==> src/rtl/hazard_ctrl_pkg.sv <==
// Shared constants for the hazard controller: FSM encodings, default sizes
// and the per-cycle control bundle.
package hazard_ctrl_pkg;

  typedef enum logic [1:0] {
    ST_RUN       = 2'd0,
    ST_DIV_WAIT  = 2'd1,
    ST_DIV_ABORT = 2'd2
  } state_t;

  localparam int DIV_TIMEOUT_DEF = 40;
  localparam int CNT_W_DEF       = 32;

  typedef struct packed {
    logic stall_if;
    logic stall_id;
    logic stall_exe;
    logic stall_mem;
    logic flush_id;
    logic flush_exe;
    logic flush_mem;
    logic div_timeout_err;
  } ctrl_t;

  // Front end frozen while a bubble drains into EXE/MEM (load-use, divide).
  function automatic ctrl_t ctrl_hold_exe();
    ctrl_t c;
    c           = '0;
    c.stall_if  = 1'b1;
    c.stall_id  = 1'b1;
    c.stall_exe = 1'b1;
    c.flush_mem = 1'b1;
    return c;
  endfunction

endpackage

==> src/rtl/hazard_ctrl_if.sv <==
// Hazard flags in, per-stage stall/flush controls out; slave side is hazard_ctrl.
interface hazard_ctrl_if #(
  parameter int CNT_W = hazard_ctrl_pkg::CNT_W_DEF
);
  import hazard_ctrl_pkg::*;

  // No valid/ready pair: every input is a level flag sampled each cycle, and
  // exe_div_start (request, level) / div_done (one-cycle ack) form the only
  // handshake; outputs answer in the same cycle.
  logic             hzd_exe_to_id_A;
  logic             hzd_mem_to_exe_A;
  logic             hzd_mem_to_exe_B;
  logic             id_jump;
  logic             exe_branch_taken;
  logic             exe_div_start;
  logic             div_done;
  logic             stall_if;
  logic             stall_id;
  logic             stall_exe;
  logic             stall_mem;
  logic             flush_id;
  logic             flush_exe;
  logic             flush_mem;
  logic             div_timeout_err;
  logic [CNT_W-1:0] stall_cnt;
  logic [CNT_W-1:0] flush_cnt;
  state_t           dbg_state;

  modport master (
    output hzd_exe_to_id_A, hzd_mem_to_exe_A, hzd_mem_to_exe_B, id_jump,
           exe_branch_taken, exe_div_start, div_done,
    input  stall_if, stall_id, stall_exe, stall_mem, flush_id, flush_exe,
           flush_mem, div_timeout_err, stall_cnt, flush_cnt, dbg_state
  );

  modport slave (
    input  hzd_exe_to_id_A, hzd_mem_to_exe_A, hzd_mem_to_exe_B, id_jump,
           exe_branch_taken, exe_div_start, div_done,
    output stall_if, stall_id, stall_exe, stall_mem, flush_id, flush_exe,
           flush_mem, div_timeout_err, stall_cnt, flush_cnt, dbg_state
  );

endinterface

==> src/rtl/hazard_ctrl_sat_counter.sv <==
// Saturating up-counter with synchronous active-low clear; sticks at all-ones.
module sat_counter #(
  parameter int W = 32
) (
  input  logic         clk,
  input  logic         clr_n,
  input  logic         inc,
  output logic [W-1:0] cnt
);

  logic [W-1:0] cnt_q;
  logic [W-1:0] cnt_d;

  always_comb begin
    cnt_d = cnt_q;
    if (inc && (cnt_q != '1)) begin
      cnt_d = cnt_q + W'(1);
    end
  end

  always_ff @(posedge clk) begin
    if (!clr_n) begin
      cnt_q <= '0;
    end else begin
      cnt_q <= cnt_d;
    end
  end

  assign cnt = cnt_q;

endmodule

==> src/rtl/hazard_ctrl.sv <==
// Pipeline hazard controller: Mealy stall/flush decode plus divider-wait FSM
// with watchdog. Optional performance counters under HZD_PERF_CNT_EN.
module hazard_ctrl
  import hazard_ctrl_pkg::*;
#(
  parameter int DIV_TIMEOUT = DIV_TIMEOUT_DEF,
  parameter int CNT_W       = CNT_W_DEF
) (
  input  logic         clk,
  input  logic         nrst,
  hazard_ctrl_if.slave bus
);

  localparam int WD_W = $clog2(DIV_TIMEOUT);
  localparam logic [WD_W-1:0] WD_LAST = WD_W'(DIV_TIMEOUT - 1);

  state_t           state_q, state_d;
  logic [WD_W-1:0]  wd_q, wd_d;
  ctrl_t            ctrl;
  logic [CNT_W-1:0] stall_cnt_w;
  logic [CNT_W-1:0] flush_cnt_w;

  always_comb begin
    state_d = state_q;
    wd_d    = wd_q;
    ctrl    = '0;
    case (state_q)
      ST_RUN: begin
        if (bus.exe_div_start) begin
          ctrl    = ctrl_hold_exe();
          state_d = ST_DIV_WAIT;
          wd_d    = '0;
        end else if (bus.hzd_mem_to_exe_A || bus.hzd_mem_to_exe_B) begin
          // Branch waits: it re-resolves next cycle with forwarded data.
          ctrl = ctrl_hold_exe();
        end else if (bus.exe_branch_taken) begin
          ctrl.flush_id  = 1'b1;
          ctrl.flush_exe = 1'b1;
        end else if (bus.hzd_exe_to_id_A) begin
          ctrl.stall_if  = 1'b1;
          ctrl.stall_id  = 1'b1;
          ctrl.flush_exe = 1'b1;
        end else if (bus.id_jump) begin
          ctrl.flush_id = 1'b1;
        end
      end
      ST_DIV_WAIT: begin
        if (bus.div_done) begin
          state_d = ST_RUN;
        end else begin
          ctrl = ctrl_hold_exe();
          wd_d = wd_q + WD_W'(1);
          if (wd_q == WD_LAST) begin
            state_d = ST_DIV_ABORT;
          end
        end
      end
      ST_DIV_ABORT: begin
        ctrl.flush_exe       = 1'b1;
        ctrl.flush_mem       = 1'b1;
        ctrl.div_timeout_err = 1'b1;
        state_d              = ST_RUN;
      end
      default: begin
        state_d = ST_RUN;
      end
    endcase
    // Reset cycle bubbles every stage regardless of the registered state.
    if (!nrst) begin
      ctrl           = '0;
      ctrl.flush_id  = 1'b1;
      ctrl.flush_exe = 1'b1;
      ctrl.flush_mem = 1'b1;
    end
  end

  always_ff @(posedge clk) begin
    if (!nrst) begin
      state_q <= ST_RUN;
      wd_q    <= '0;
    end else begin
      state_q <= state_d;
      wd_q    <= wd_d;
    end
  end

`ifdef HZD_PERF_CNT_EN
  logic stall_any;
  logic flush_any;

  assign stall_any = ctrl.stall_if | ctrl.stall_id | ctrl.stall_exe | ctrl.stall_mem;
  assign flush_any = nrst & (ctrl.flush_id | ctrl.flush_exe);

  sat_counter #(.W(CNT_W)) u_stall_cnt (
    .clk   (clk),
    .clr_n (nrst),
    .inc   (stall_any),
    .cnt   (stall_cnt_w)
  );

  sat_counter #(.W(CNT_W)) u_flush_cnt (
    .clk   (clk),
    .clr_n (nrst),
    .inc   (flush_any),
    .cnt   (flush_cnt_w)
  );
`else
  assign stall_cnt_w = '0;
  assign flush_cnt_w = '0;
`endif

  assign bus.stall_if        = ctrl.stall_if;
  assign bus.stall_id        = ctrl.stall_id;
  assign bus.stall_exe       = ctrl.stall_exe;
  assign bus.stall_mem       = ctrl.stall_mem;
  assign bus.flush_id        = ctrl.flush_id;
  assign bus.flush_exe       = ctrl.flush_exe;
  assign bus.flush_mem       = ctrl.flush_mem;
  assign bus.div_timeout_err = ctrl.div_timeout_err;
  assign bus.stall_cnt       = stall_cnt_w;
  assign bus.flush_cnt       = flush_cnt_w;
  assign bus.dbg_state       = state_q;

endmodule

==> src/flat_wrapper.sv <==
// flat-port wrapper written by rule: the top's interface ports become plain ports
module hazard_ctrl_flat import hazard_ctrl_pkg::*;
#(
  parameter int DIV_TIMEOUT = DIV_TIMEOUT_DEF,
  parameter int CNT_W       = CNT_W_DEF
)
  (clk, nrst, bus_hzd_exe_to_id_A, bus_hzd_mem_to_exe_A, bus_hzd_mem_to_exe_B, bus_id_jump, bus_exe_branch_taken, bus_exe_div_start, bus_div_done, bus_stall_if, bus_stall_id, bus_stall_exe, bus_stall_mem, bus_flush_id, bus_flush_exe, bus_flush_mem, bus_div_timeout_err, bus_stall_cnt, bus_flush_cnt, bus_dbg_state);
  hazard_ctrl_if #(.CNT_W(CNT_W)) bus_i ();
  input  logic clk;
  input  logic nrst;
  input wire logic [$bits(bus_i.hzd_exe_to_id_A)-1:0] bus_hzd_exe_to_id_A;
  input wire logic [$bits(bus_i.hzd_mem_to_exe_A)-1:0] bus_hzd_mem_to_exe_A;
  input wire logic [$bits(bus_i.hzd_mem_to_exe_B)-1:0] bus_hzd_mem_to_exe_B;
  input wire logic [$bits(bus_i.id_jump)-1:0] bus_id_jump;
  input wire logic [$bits(bus_i.exe_branch_taken)-1:0] bus_exe_branch_taken;
  input wire logic [$bits(bus_i.exe_div_start)-1:0] bus_exe_div_start;
  input wire logic [$bits(bus_i.div_done)-1:0] bus_div_done;
  output wire logic [$bits(bus_i.stall_if)-1:0] bus_stall_if;
  output wire logic [$bits(bus_i.stall_id)-1:0] bus_stall_id;
  output wire logic [$bits(bus_i.stall_exe)-1:0] bus_stall_exe;
  output wire logic [$bits(bus_i.stall_mem)-1:0] bus_stall_mem;
  output wire logic [$bits(bus_i.flush_id)-1:0] bus_flush_id;
  output wire logic [$bits(bus_i.flush_exe)-1:0] bus_flush_exe;
  output wire logic [$bits(bus_i.flush_mem)-1:0] bus_flush_mem;
  output wire logic [$bits(bus_i.div_timeout_err)-1:0] bus_div_timeout_err;
  output wire logic [$bits(bus_i.stall_cnt)-1:0] bus_stall_cnt;
  output wire logic [$bits(bus_i.flush_cnt)-1:0] bus_flush_cnt;
  output wire logic [$bits(bus_i.dbg_state)-1:0] bus_dbg_state;
  assign bus_i.hzd_exe_to_id_A = bus_hzd_exe_to_id_A;
  assign bus_i.hzd_mem_to_exe_A = bus_hzd_mem_to_exe_A;
  assign bus_i.hzd_mem_to_exe_B = bus_hzd_mem_to_exe_B;
  assign bus_i.id_jump = bus_id_jump;
  assign bus_i.exe_branch_taken = bus_exe_branch_taken;
  assign bus_i.exe_div_start = bus_exe_div_start;
  assign bus_i.div_done = bus_div_done;
  assign bus_stall_if = bus_i.stall_if;
  assign bus_stall_id = bus_i.stall_id;
  assign bus_stall_exe = bus_i.stall_exe;
  assign bus_stall_mem = bus_i.stall_mem;
  assign bus_flush_id = bus_i.flush_id;
  assign bus_flush_exe = bus_i.flush_exe;
  assign bus_flush_mem = bus_i.flush_mem;
  assign bus_div_timeout_err = bus_i.div_timeout_err;
  assign bus_stall_cnt = bus_i.stall_cnt;
  assign bus_flush_cnt = bus_i.flush_cnt;
  assign bus_dbg_state = bus_i.dbg_state;
  hazard_ctrl #(.DIV_TIMEOUT(DIV_TIMEOUT), .CNT_W(CNT_W)) u_core (.clk(clk), .nrst(nrst), .bus(bus_i));
endmodule
==> config.mk <==
export PLATFORM = asap7
export DESIGN_NAME = hazard_ctrl_flat
export DESIGN_NICKNAME = d
export VERILOG_FILES = /design/src/rtl/hazard_ctrl_pkg.sv /design/src/rtl/hazard_ctrl_if.sv /design/src/rtl/hazard_ctrl_sat_counter.sv /design/src/rtl/hazard_ctrl.sv /design/src/flat_wrapper.sv
export SDC_FILE = /design/constraint.sdc
export NUM_CORES = 1
export LEC_CHECK = 0
export ABC_AREA = 1
export BUFFER_PORTS_ARGS = -buffer_cell BUFx2_ASAP7_75t_R
export CAP_MARGIN = 10
export CORE_MARGIN = 1.2
export CORE_UTILIZATION = 44
export CORNER = TC
export DETAILED_ROUTE_END_ITERATION = 8
export GPL_ROUTABILITY_DRIVEN = 0
export HOLD_SLACK_MARGIN = 5.0
export PLACE_DENSITY = 0.93
export SLEW_MARGIN = 20
export SYNTH_ARGS = -nofsm -noshare
export SYNTH_HDL_FRONTEND = slang
export SYNTH_SLANG_ARGS = --single-unit
==> constraint.sdc <==
# times in ps, capacitances in fF
create_clock -name clk -period 586 [get_ports clk]
set_clock_uncertainty 5 [all_clocks]
set_input_delay 29.3 -clock clk [delete_from_list [all_inputs] [get_ports clk]]
set_output_delay 29.3 -clock clk [all_outputs]
set_load 2 [all_outputs]
# Word level (Yosys, flattened, before mapping)
# Cells that the tools add are included.
# totals
regBits	8
wordCells	35
in_bits	9
# op_classes
mux	21
n_reduce_logical	5
addsub	1
eq_ne	6
# op_table
cell	count
8-bit two-way mux	3
2-bit two-way mux	9
6-bit two-way mux	2
6-bit case mux with 2 select lines	1
5-bit case mux with 2 select lines	1
3-bit case mux with 3 select lines	1
6-bit by 1-bit adder with 6-bit output, second input constant	1
6-bit == test, second input constant	1
2-bit inequality test, second input constant	2
2-bit case mux with 2 select lines	1
1-bit two-way mux	3
3-bit by 2-bit inequality test with 1-bit output, second input constant	1
3-bit AND reduction	1
2-bit by 1-bit == test with 1-bit output, second input constant	1
2-bit == test, second input constant	1
2-bit logical NOT	1
2-bit AND reduction	1
2-bit nonzero test	1
1-bit logical OR	1

# Logic depth before layout (Yosys ltp)
# Gate-level depths: netlist (run 1).
# depth
ltp_word	7
mapped_depth	7
ltp_nobuf	7

# Worst setup path before layout (run 1)
# No wires, ideal clock.
# synth_path
kind	reg-to-output
start	register u_core.state_q[0] (netlist: u_core.bus.dbg_state[0])
end	output bus_stall_if
stages_incl_launch_ff	6
path_slack_ps	368.3
arrival_ps	183.4
path_cell_list	DFFHQNx1 > INVx4 > NAND3x2 > OA21x2 > AOI21x1 > BUFx2
# synth_via
elab_chain_len	3
word_cells_on_any_way	4
cone_classes	eq/ne (1); mux (2); reduce/logical (1)
# synth_rtl
element	line_no	source
start, declared	hazard_ctrl.sv:17	state_t state_q, state_d;
start signal, assigned	hazard_ctrl.sv:82	state_q <= state_d;
2-bit by 1-bit == test with 1-bit output / 2-bit logical NOT (equally long branches)	hazard_ctrl.sv:27	case (state_q)
5-bit case mux with 2 select lines (*)	hazard_ctrl.sv:27	
8-bit two-way mux (*)	hazard_ctrl.sv:69	if (!nrst) begin
end, declared	flat_wrapper.sv:18	output wire logic [$bits(bus_i.stall_if)-1:0] bus_stall_if;
# Mark *: on every way between the ends. The rest lies on a longest branch, timed or not.

# Final worst setup path (run 1)
# layout_path
start	register u_core.state_q[1] (netlist: u_core.bus.dbg_state[1])
end	output bus_stall_if
# The elaborated chain is that of the path after synthesis.

==> metrics.md, run 1 <==
| Metric | Value |
|---|---|
| Status | finished clean |
| Tcrit/Tclk final | 44.5% |
| # H-tree levels | 1 |
| Commonest non-fill, non-tap cells in the layout | TIELOx1 (65), BUFx2 (20), INVx1 (11) |
| Max IR drop VDD | 1020 uV |
| Rel. slew slack | 77.9% |
| Seq. cell area | about 2.3 um2 |
| Critical path startpoint category | register |
| Detailed-route via count | 843 |
| Final Hold Viols | 0 |
| Worst-path fanout max | 6 |
| Die X | 7.90 um |
| CP cell instances | NAND3x2, OA21x2, AOI21x1, BUFx2 |
| Area fraction in compound gates after synthesis | 14.3% |
| FILL cells | 163 |
| Worst-margin pin slew | 70.9 ps |
| Global-route wire length before repair | 354 um |
| Slowest stage delay, CP | approximately 71 ps |
| #FFs+latches synth | 8 |
| Synth warnings | 1 |
| TritonCTS clock tree | done |
| Clk root buf | BUFx2 |
| RSZ-0062 raised after global routing | no |
| CTS sink count | 8 |
| Worst Path Required | 552 ps |
| M3 wire len | 86 um |
| Largest family of logic cells by synthesized area | buffers and inverters |
| Hold_buf cts | 0 |
| Die area | approximately 62 um2 |
| Routed length on M2 | 62 um |
| Area of the mapped netlist | ~13 um2 |
| XOR/XNOR Fraction of Synth Area | 0% |
| Post-synthesis average cell area | 0.0992 um2 |
| Gr usage total | around 4.7% |
| Final wirelength | 245 um |
| Period minus WS final | 261 ps |
| Slowest cell on crit path | DFFHQNx1 |
| PwrDens | 3130 mW/mm2 |
| Antenna viol nets, final | 0 |
| Antenna diodes | 0 |
| Longest Clk Path Bufs | 2 |
| Slew Limit Fails | 0 |
| Cts repair resizes | 0 |
| Area after DPL | 13.6 um2 |
| Final setup violation count | 0 |
| Initial core utilization | 47.5% |
| Postcts setup bufs | 0 |
| Total of max-cap violations | 0 |
| TritonCTS buffer count | 3 |
| Area growth syn-to-layout | 4.17% |
| Initial detailed-routing violation count | 11 |
| Final nets | ~160 |
| Post-synth cell types | 21 |
| Max frequency | about 3800 MHz |
| WS Path Type | reg -> out |
| Setup Slack @ Placement | 368 ps |
| Largest net degree at the start of global routing | 7 |
| IO Count | 83 |
| # port buffers | 17 |
| WL/cell | 1.29 um |
| Area taken by multi-input logic gates | 5.45 um2 |
| Layout cell share with drive strength beyond 1 | 26.3% |
| TNS Setup | 0 ps |
| Via density per instance | between 4 and 5 |
| Worst path arrival time | 226 ps |
| Lkg Pwr | 8.94 nW |
| Final instance area | between 10 and 15 um2 |
| Post-synthesis simple-gate area fraction | ~27% |
| Drt drc | 0 |
| Post-Synthesis Cells | roughly 130 |
| Worst-skew pair later-pin latency | 38 ps |
| Hold Path Class | in -> reg |
| Core area | 28.0 um2 |
| Adder-cell share of the synthesized area | 0% |
| Setup ws final | ~330 ps |
| GRT Residual Overflow | 0 |
| Number of core rows | 19 |
| Sequential fraction of the synthesis area | between 15 and 20% |
| Initial DRT Pass Iterations | 2 |
| DP Wirelength | 223 um |
| Die height | between 7 and 8 um |
| Endpoint type of the worst setup path | output pin |
| Commonest non-fill, non-tap cell in the layout | TIELOx1 |
| Vias in the first global route | 858 |
| M4 wire length | 58 um |
| Clk pin slew, worst setup/hold paths | 16 ps |
## power breakdown
part,switching (W),internal [W],leakage [nW]
Clock,0.00000575,0.00000525,0.205
Combinational,0.0000115,0.00000379,6.98
Sequential,0.000000517,0.0000166,1.76
## worst max-delay path: cells and delay by family, from the launching register on
family | cells | cell delay [ps]
and+or+nand+nor | 1 | 41
DFF | 1 | 71
AOI/OAI and AO/OA | 2 | 50
buffers and inverters | 1 | 27
## registers in the layout (all words and copies together), names as in the netlist
signal	count
u_core.bus.dbg_state	2
u_core.wd_q	6
## cell type report
cell class                 instances  area share (%)
tie                               65            20.5
timing repair buffer              17            8.95
tap                               38            8.00
clock buffer                       3            1.58
multi-input combinational         46            39.4
sequential                         8            16.8
inverter                          13            4.74
## cell usage after synthesis
master    count  area (um2)
DFFHQNx1      8        2.33
BUFx2        66        4.81
AND2x4        3       0.437
NOR3x1        1       0.160
AND2x2        3       0.262
AND3x1        2       0.175
NAND3x2       2       0.583
AOI21x1       5       0.583
AND4x1        1       0.102
NAND2x1       5       0.437
OR3x1         1      0.0875
NOR2x2        4       0.583
TIELOx1       1      0.0437
AO21x1        3       0.262
INVx4         2       0.175
INVx1        11       0.481
NAND2x2       2       0.292
AOI211x1      1       0.175
OAI21x1       4       0.467
NOR2x1        5       0.437
OA21x2        4       0.408
## layer usage
layer	up-vias	GRT usage (%)	share of wire, %
M6	0	0	0
M7	-	0	0
M1	317	-	-
M2	385	7.61	25
M4	45	3.89	24
M3	96	7.81	35
M5	0	4.20	16
## final timing paths
check	slack [ps]	depth (start not counted)	start	end
worst min-delay path	15	2	nrst	u_core.bus.dbg_state[1]$_SDFFE_PN0P_
worst max register to register	373	6	u_core.bus.dbg_state[1]$_SDFFE_PN0P_	u_core.wd_q[2]$_SDFFE_PN0P_
worst min register to register	67	2	u_core.wd_q[5]$_SDFFE_PN0P_	u_core.wd_q[5]$_SDFFE_PN0P_
worst max-delay path	325	4	u_core.bus.dbg_state[1]$_SDFFE_PN0P_	bus_stall_if
## cell families after synthesis
kind of cell           after synthesis
other                                1
buffers and inverters               79
AND/OR/NAND/NOR                     29
AO/OA/AOI/OAI                       17
flip-flops                           8
## metrics by stage
step	power (W)	hold WS [ps]	std cells	util (%)
after detailed placement	0.0000326	57.5	187	48.7
after global routing	0.0000454	14.4	190	49.5
after floorplan	0.0000370	28.4	198	-
after global placement	0.0000325	57.0	187	48.7
after CTS	0.0000430	15.0	190	49.5
final	0.0000434	15.0	190	49.5
No activity file was read; power rests on OpenSTA's default activity.
==> inputs of run 2 (changes only) <==
--- a/config.mk
+++ b/config.mk
@@ -5,16 +5,16 @@
 export SDC_FILE = /design/constraint.sdc
 export NUM_CORES = 1
 export LEC_CHECK = 0
-export ABC_AREA = 1
+export ABC_AREA = 0
 export BUFFER_PORTS_ARGS = -buffer_cell BUFx2_ASAP7_75t_R
 export CAP_MARGIN = 10
 export CORE_MARGIN = 1.2
-export CORE_UTILIZATION = 44
+export CORE_UTILIZATION = 41
 export CORNER = TC
 export DETAILED_ROUTE_END_ITERATION = 8
 export GPL_ROUTABILITY_DRIVEN = 0
 export HOLD_SLACK_MARGIN = 5.0
-export PLACE_DENSITY = 0.93
+export PLACE_DENSITY = 0.89
 export SLEW_MARGIN = 20
 export SYNTH_ARGS = -nofsm -noshare
 export SYNTH_HDL_FRONTEND = slang
==> constraint.sdc (replaced) <==
# times in ps, capacitances in fF
create_clock -name clk -period 250 [get_ports clk]
set_clock_uncertainty 5 [all_clocks]
set_input_delay 12.5 -clock clk [delete_from_list [all_inputs] [get_ports clk]]
set_output_delay 12.5 -clock clk [all_outputs]
set_load 2 [all_outputs]
==> run 2 against run 1 <==
Sequential share of layout area is essentially flat. Count of clock-buffer cells in the layout is the same. Largest power group unchanged. Non-clock buffer count grew 4. Total power grew 130%.
==> metrics.md, run 2 <==
| Metric | Value |
|---|---|
| Status | finished clean |
| Area leader, netlist | BUFx2 |
| Max IR drop VDD | 3550 uV |
| Post-synth cell types | 26 |
| Slowest stage delay, CP | 66 ps |
| Final Hold Viols | 0 |
| Layout cell share with drive strength beyond 1 | 28.2% |
| Hold Crit Start | bus_div_done |
| Final setup violation count | 0 |
| Top cells by instance count after synthesis | BUFx2 (66), INVx1 (10), DFFHQNx1 (8), AND3x1 (5), AO21x1 (5) |
| Adder-cell share of the synthesized area | 0% |
| Worst-margin pin slew | 53.3 ps |
| Worst R2R End | u_core.wd_q[5]$_SDFFE_PN0P_ |
| Sequential fraction of the synthesis area | between 10% and 20% |
| Buffer and inverter count on the worst path | 2 |
| Clk root buf | BUFx2 |
| Core area | ~30 um2 |
| Gr usage total | 4.90% |
| Die X | 8.04 um |
| Final instance area | 13.9 um2 |
| Tcrit/Tclk final | ~94% |
| TritonCTS clock tree | done |
| RSZ-0062 raised after global routing | no |
| Final Util | 46.3% |
| Rel. slew slack | 83.3% |
| Final Non-Filler Cells | 196 |
| Area growth syn-to-layout | 6.71% |
| Cell with the most instances after synthesis | BUFx2 |
| XOR/XNOR Fraction of Synth Area | 0% |
| GRT Residual Overflow | 0 |
| FILL cells | 198 |
| Area contributors post-synth | BUFx2 (37%), DFFHQNx1 (18%), AO31x2 (5.4%) |
| DP Wirelength | about 240 um |
| Slowest cell on crit path | DFFHQNx2 |
| Area after DPL | about 14 um2 |
| Die height | 8.04 um |
| Commonest non-fill, non-tap cell in the layout | TIELOx1 |
| Max frequency | 4250 MHz |
| # port buffers | 17 |
| Max reg flops | 6 |
| Hold Path Class | in -> reg |
| Final wirelength | 266 um |
| WL/cell | 1.36 um |
| Area share of the largest cell type after synthesis | between 30% and 40% |
| M4 wire length | 39 um |
| Initial core utilization | 43.4% |
| Global-route wire length before repair | between 400 and 500 um |
| Initial detailed-routing violation count | 33 |
| Critical path's top delay family | compound AO/OA/AOI/OAI gates |
| Post-synthesis simple-gate area fraction | 20.9% |
| TNS Setup | 0 ps |
| Largest family of logic cells by synthesized area | buffers and inverters |
| Post-synth ARST share | 0% |
| Area of the mapped netlist | 13.0 um2 |
| Biggest register | u_core.wd_q |
| Synth Flop Type | DFFHQNx1 |
| Post-synthesis average cell area | roughly 0.097 um2 |
| IO Count | 83 |
| Worst-path fanout max | 7 |
| M3 wire len | roughly 100 um |
| Final nets | 167 |
| Worst path arrival time | 218 ps |
| Antenna viol nets, final | 0 |
| Slew Limit Fails | 0 |
| WS Path Type | reg -> out |
| CTS sink count | 8 |
| #FFs+latches synth | 8 |
| R2r setup slk | 39 ps |
| Initial DRT Pass Iterations | 2 |
| Area fraction in compound gates after synthesis | 18.7% |
| Commonest non-fill, non-tap cells in the layout | TIELOx1 (65), BUFx2 (21), INVx1 (10) |
| Synth warnings | 1 |
| Post-Synthesis Cells | 135 |
| DP Cell Count | 191 |
| Die area | approximately 65 um2 |
| Number of core rows | 20 |
| Period minus WS final | 235 ps |
| Worst reg-to-reg path cell count | 4 |
| Drt drc | 0 |
| Antenna diodes | 0 |
| Clk pin slew, worst setup/hold paths | around 15 ps |
| Critical path startpoint category | register |
| Routed length on M2 | 80 um |
| Worst-skew pair later-pin latency | 37 ps |
| Hold EP | u_core.bus.dbg_state[1]$_SDFFE_PN0P_ |
| Hold depth | 3 |
| TritonCTS buffer count | 3 |
| Largest net degree at the start of global routing | 13 |
| Worst Path Required | between 200 and 250 ps |
| Endpoint type of the worst setup path | output pin |
| Lkg Pwr | ~9.2 nW |
| Via density per instance | 4.77 |
| Top Layer Used | M5 |
| PwrDens | 7240 mW/mm2 |
| Longest Clk Path Bufs | 2 |
| Crit Reg-Reg Startpoint | u_core.wd_q[1]$_SDFFE_PN0P_ |
| WP depth | 5 |
| Total of max-cap violations | 0 |
| CP cell instances | INVx5, AO21x2, AOI21x1, OA21x2, BUFx2 |
| Detailed-route via count | 934 |
| # H-tree levels | 1 |
| Vias in the first global route | slightly below 1000 |
## run 2: cell types whose count changed in the layout (fill, tap and decap cells not counted), sizes merged, moves of 4 or more
cell	change
AOI21	-4
BUF	+4
NAND2	-5
AND3	+5
NOR2	-7
## run 2: where the power goes
group / internal [W] / leakage, nW / total (W) / switching, W
Clock: 0.0000123 / 0.205 / 0.0000245 / 0.0000122
Sequential: 0.0000391 / 1.82 / 0.0000397 / 0.000000631
Combinational: 0.0000111 / 7.15 / 0.0000365 / 0.0000254
Total: 0.0000624 / 9.17 / 0.000101 / 0.0000383
## run 2: logic make-up after synthesis
logic type             count (synthesis)
AO/OA/AOI/OAI                         19
buffers and inverters                 79
AND/OR/NAND/NOR                       28
flip-flops                             8
other                                  1
## run 2: how the worst max path moves through the flow
stage          slack [ps]                     endpoint                                 start
6_report               15                 bus_stall_id  u_core.bus.dbg_state[1]$_SDFFE_PN0P_
5_1_grt                 7                 bus_stall_if  u_core.bus.dbg_state[1]$_SDFFE_PN0P_
4_1_cts                 4                 bus_stall_if  u_core.bus.dbg_state[1]$_SDFFE_PN0P_
3_5_place_dp           37  u_core.wd_q[5]$_SDFFE_PN0P_           u_core.wd_q[1]$_SDFFE_PN0P_
3_3_place_gp           38  u_core.wd_q[5]$_SDFFE_PN0P_           u_core.wd_q[1]$_SDFFE_PN0P_
2_1_floorplan          40                 bus_stall_if  u_core.bus.dbg_state[1]$_SDFFE_PN0P_
## run 2: routing by layer
layer | global-route usage [%] | up-vias
M7 | 0 | -
M6 | 0 | 0
M5 | 4.63 | 0
M4 | 3.53 | 51
M3 | 8.30 | 99
M2 | 8.20 | 428
M1 | - | 356
## run 2: what timing repair did
item                                   4_1_cts  5_1_grt
setup buffers                                0        1
endpoints found under the hold margin        1        0
setup endpoints to repair                    2        2
pin swaps                                    0        0
resized for setup                            1        0
hold buffers                                 1        0
## run 2: area by class of cell
| cell class | instances | area (um2) | area share, % |
|---|---|---|---|
| repair buffers | 21 | 1.57 | 11.3 |
| multi-input cells | 47 | 5.16 | 37.1 |
| tie cells | 65 | 2.84 | 20.4 |
| clock buffers | 3 | 0.219 | 1.57 |
| well taps | 40 | 1.17 | 8.39 |
| flip-flops and latches | 8 | 2.35 | 16.9 |
| inverters | 12 | 0.598 | 4.30 |
## run 2: through the flow
| stage | hold WS [ps] | power [W] | setup slack [ps] |
|---|---|---|---|
| finish | 18.2 | 0.000101 | 14.9 |
| detailed placement | 44.2 | 0.0000762 | 37.2 |
| CTS | 17.2 | 0.000101 | 4.50 |
| global placement | 44.5 | 0.0000760 | 37.9 |
| global route | 17.0 | 0.000106 | 6.71 |
| floorplan | 14.5 | 0.0000860 | 39.8 |
## run 2: worst min-delay path: stages
cell and delay, ps:
BUFx2 15, OR3x1 27, NOR3x1 19
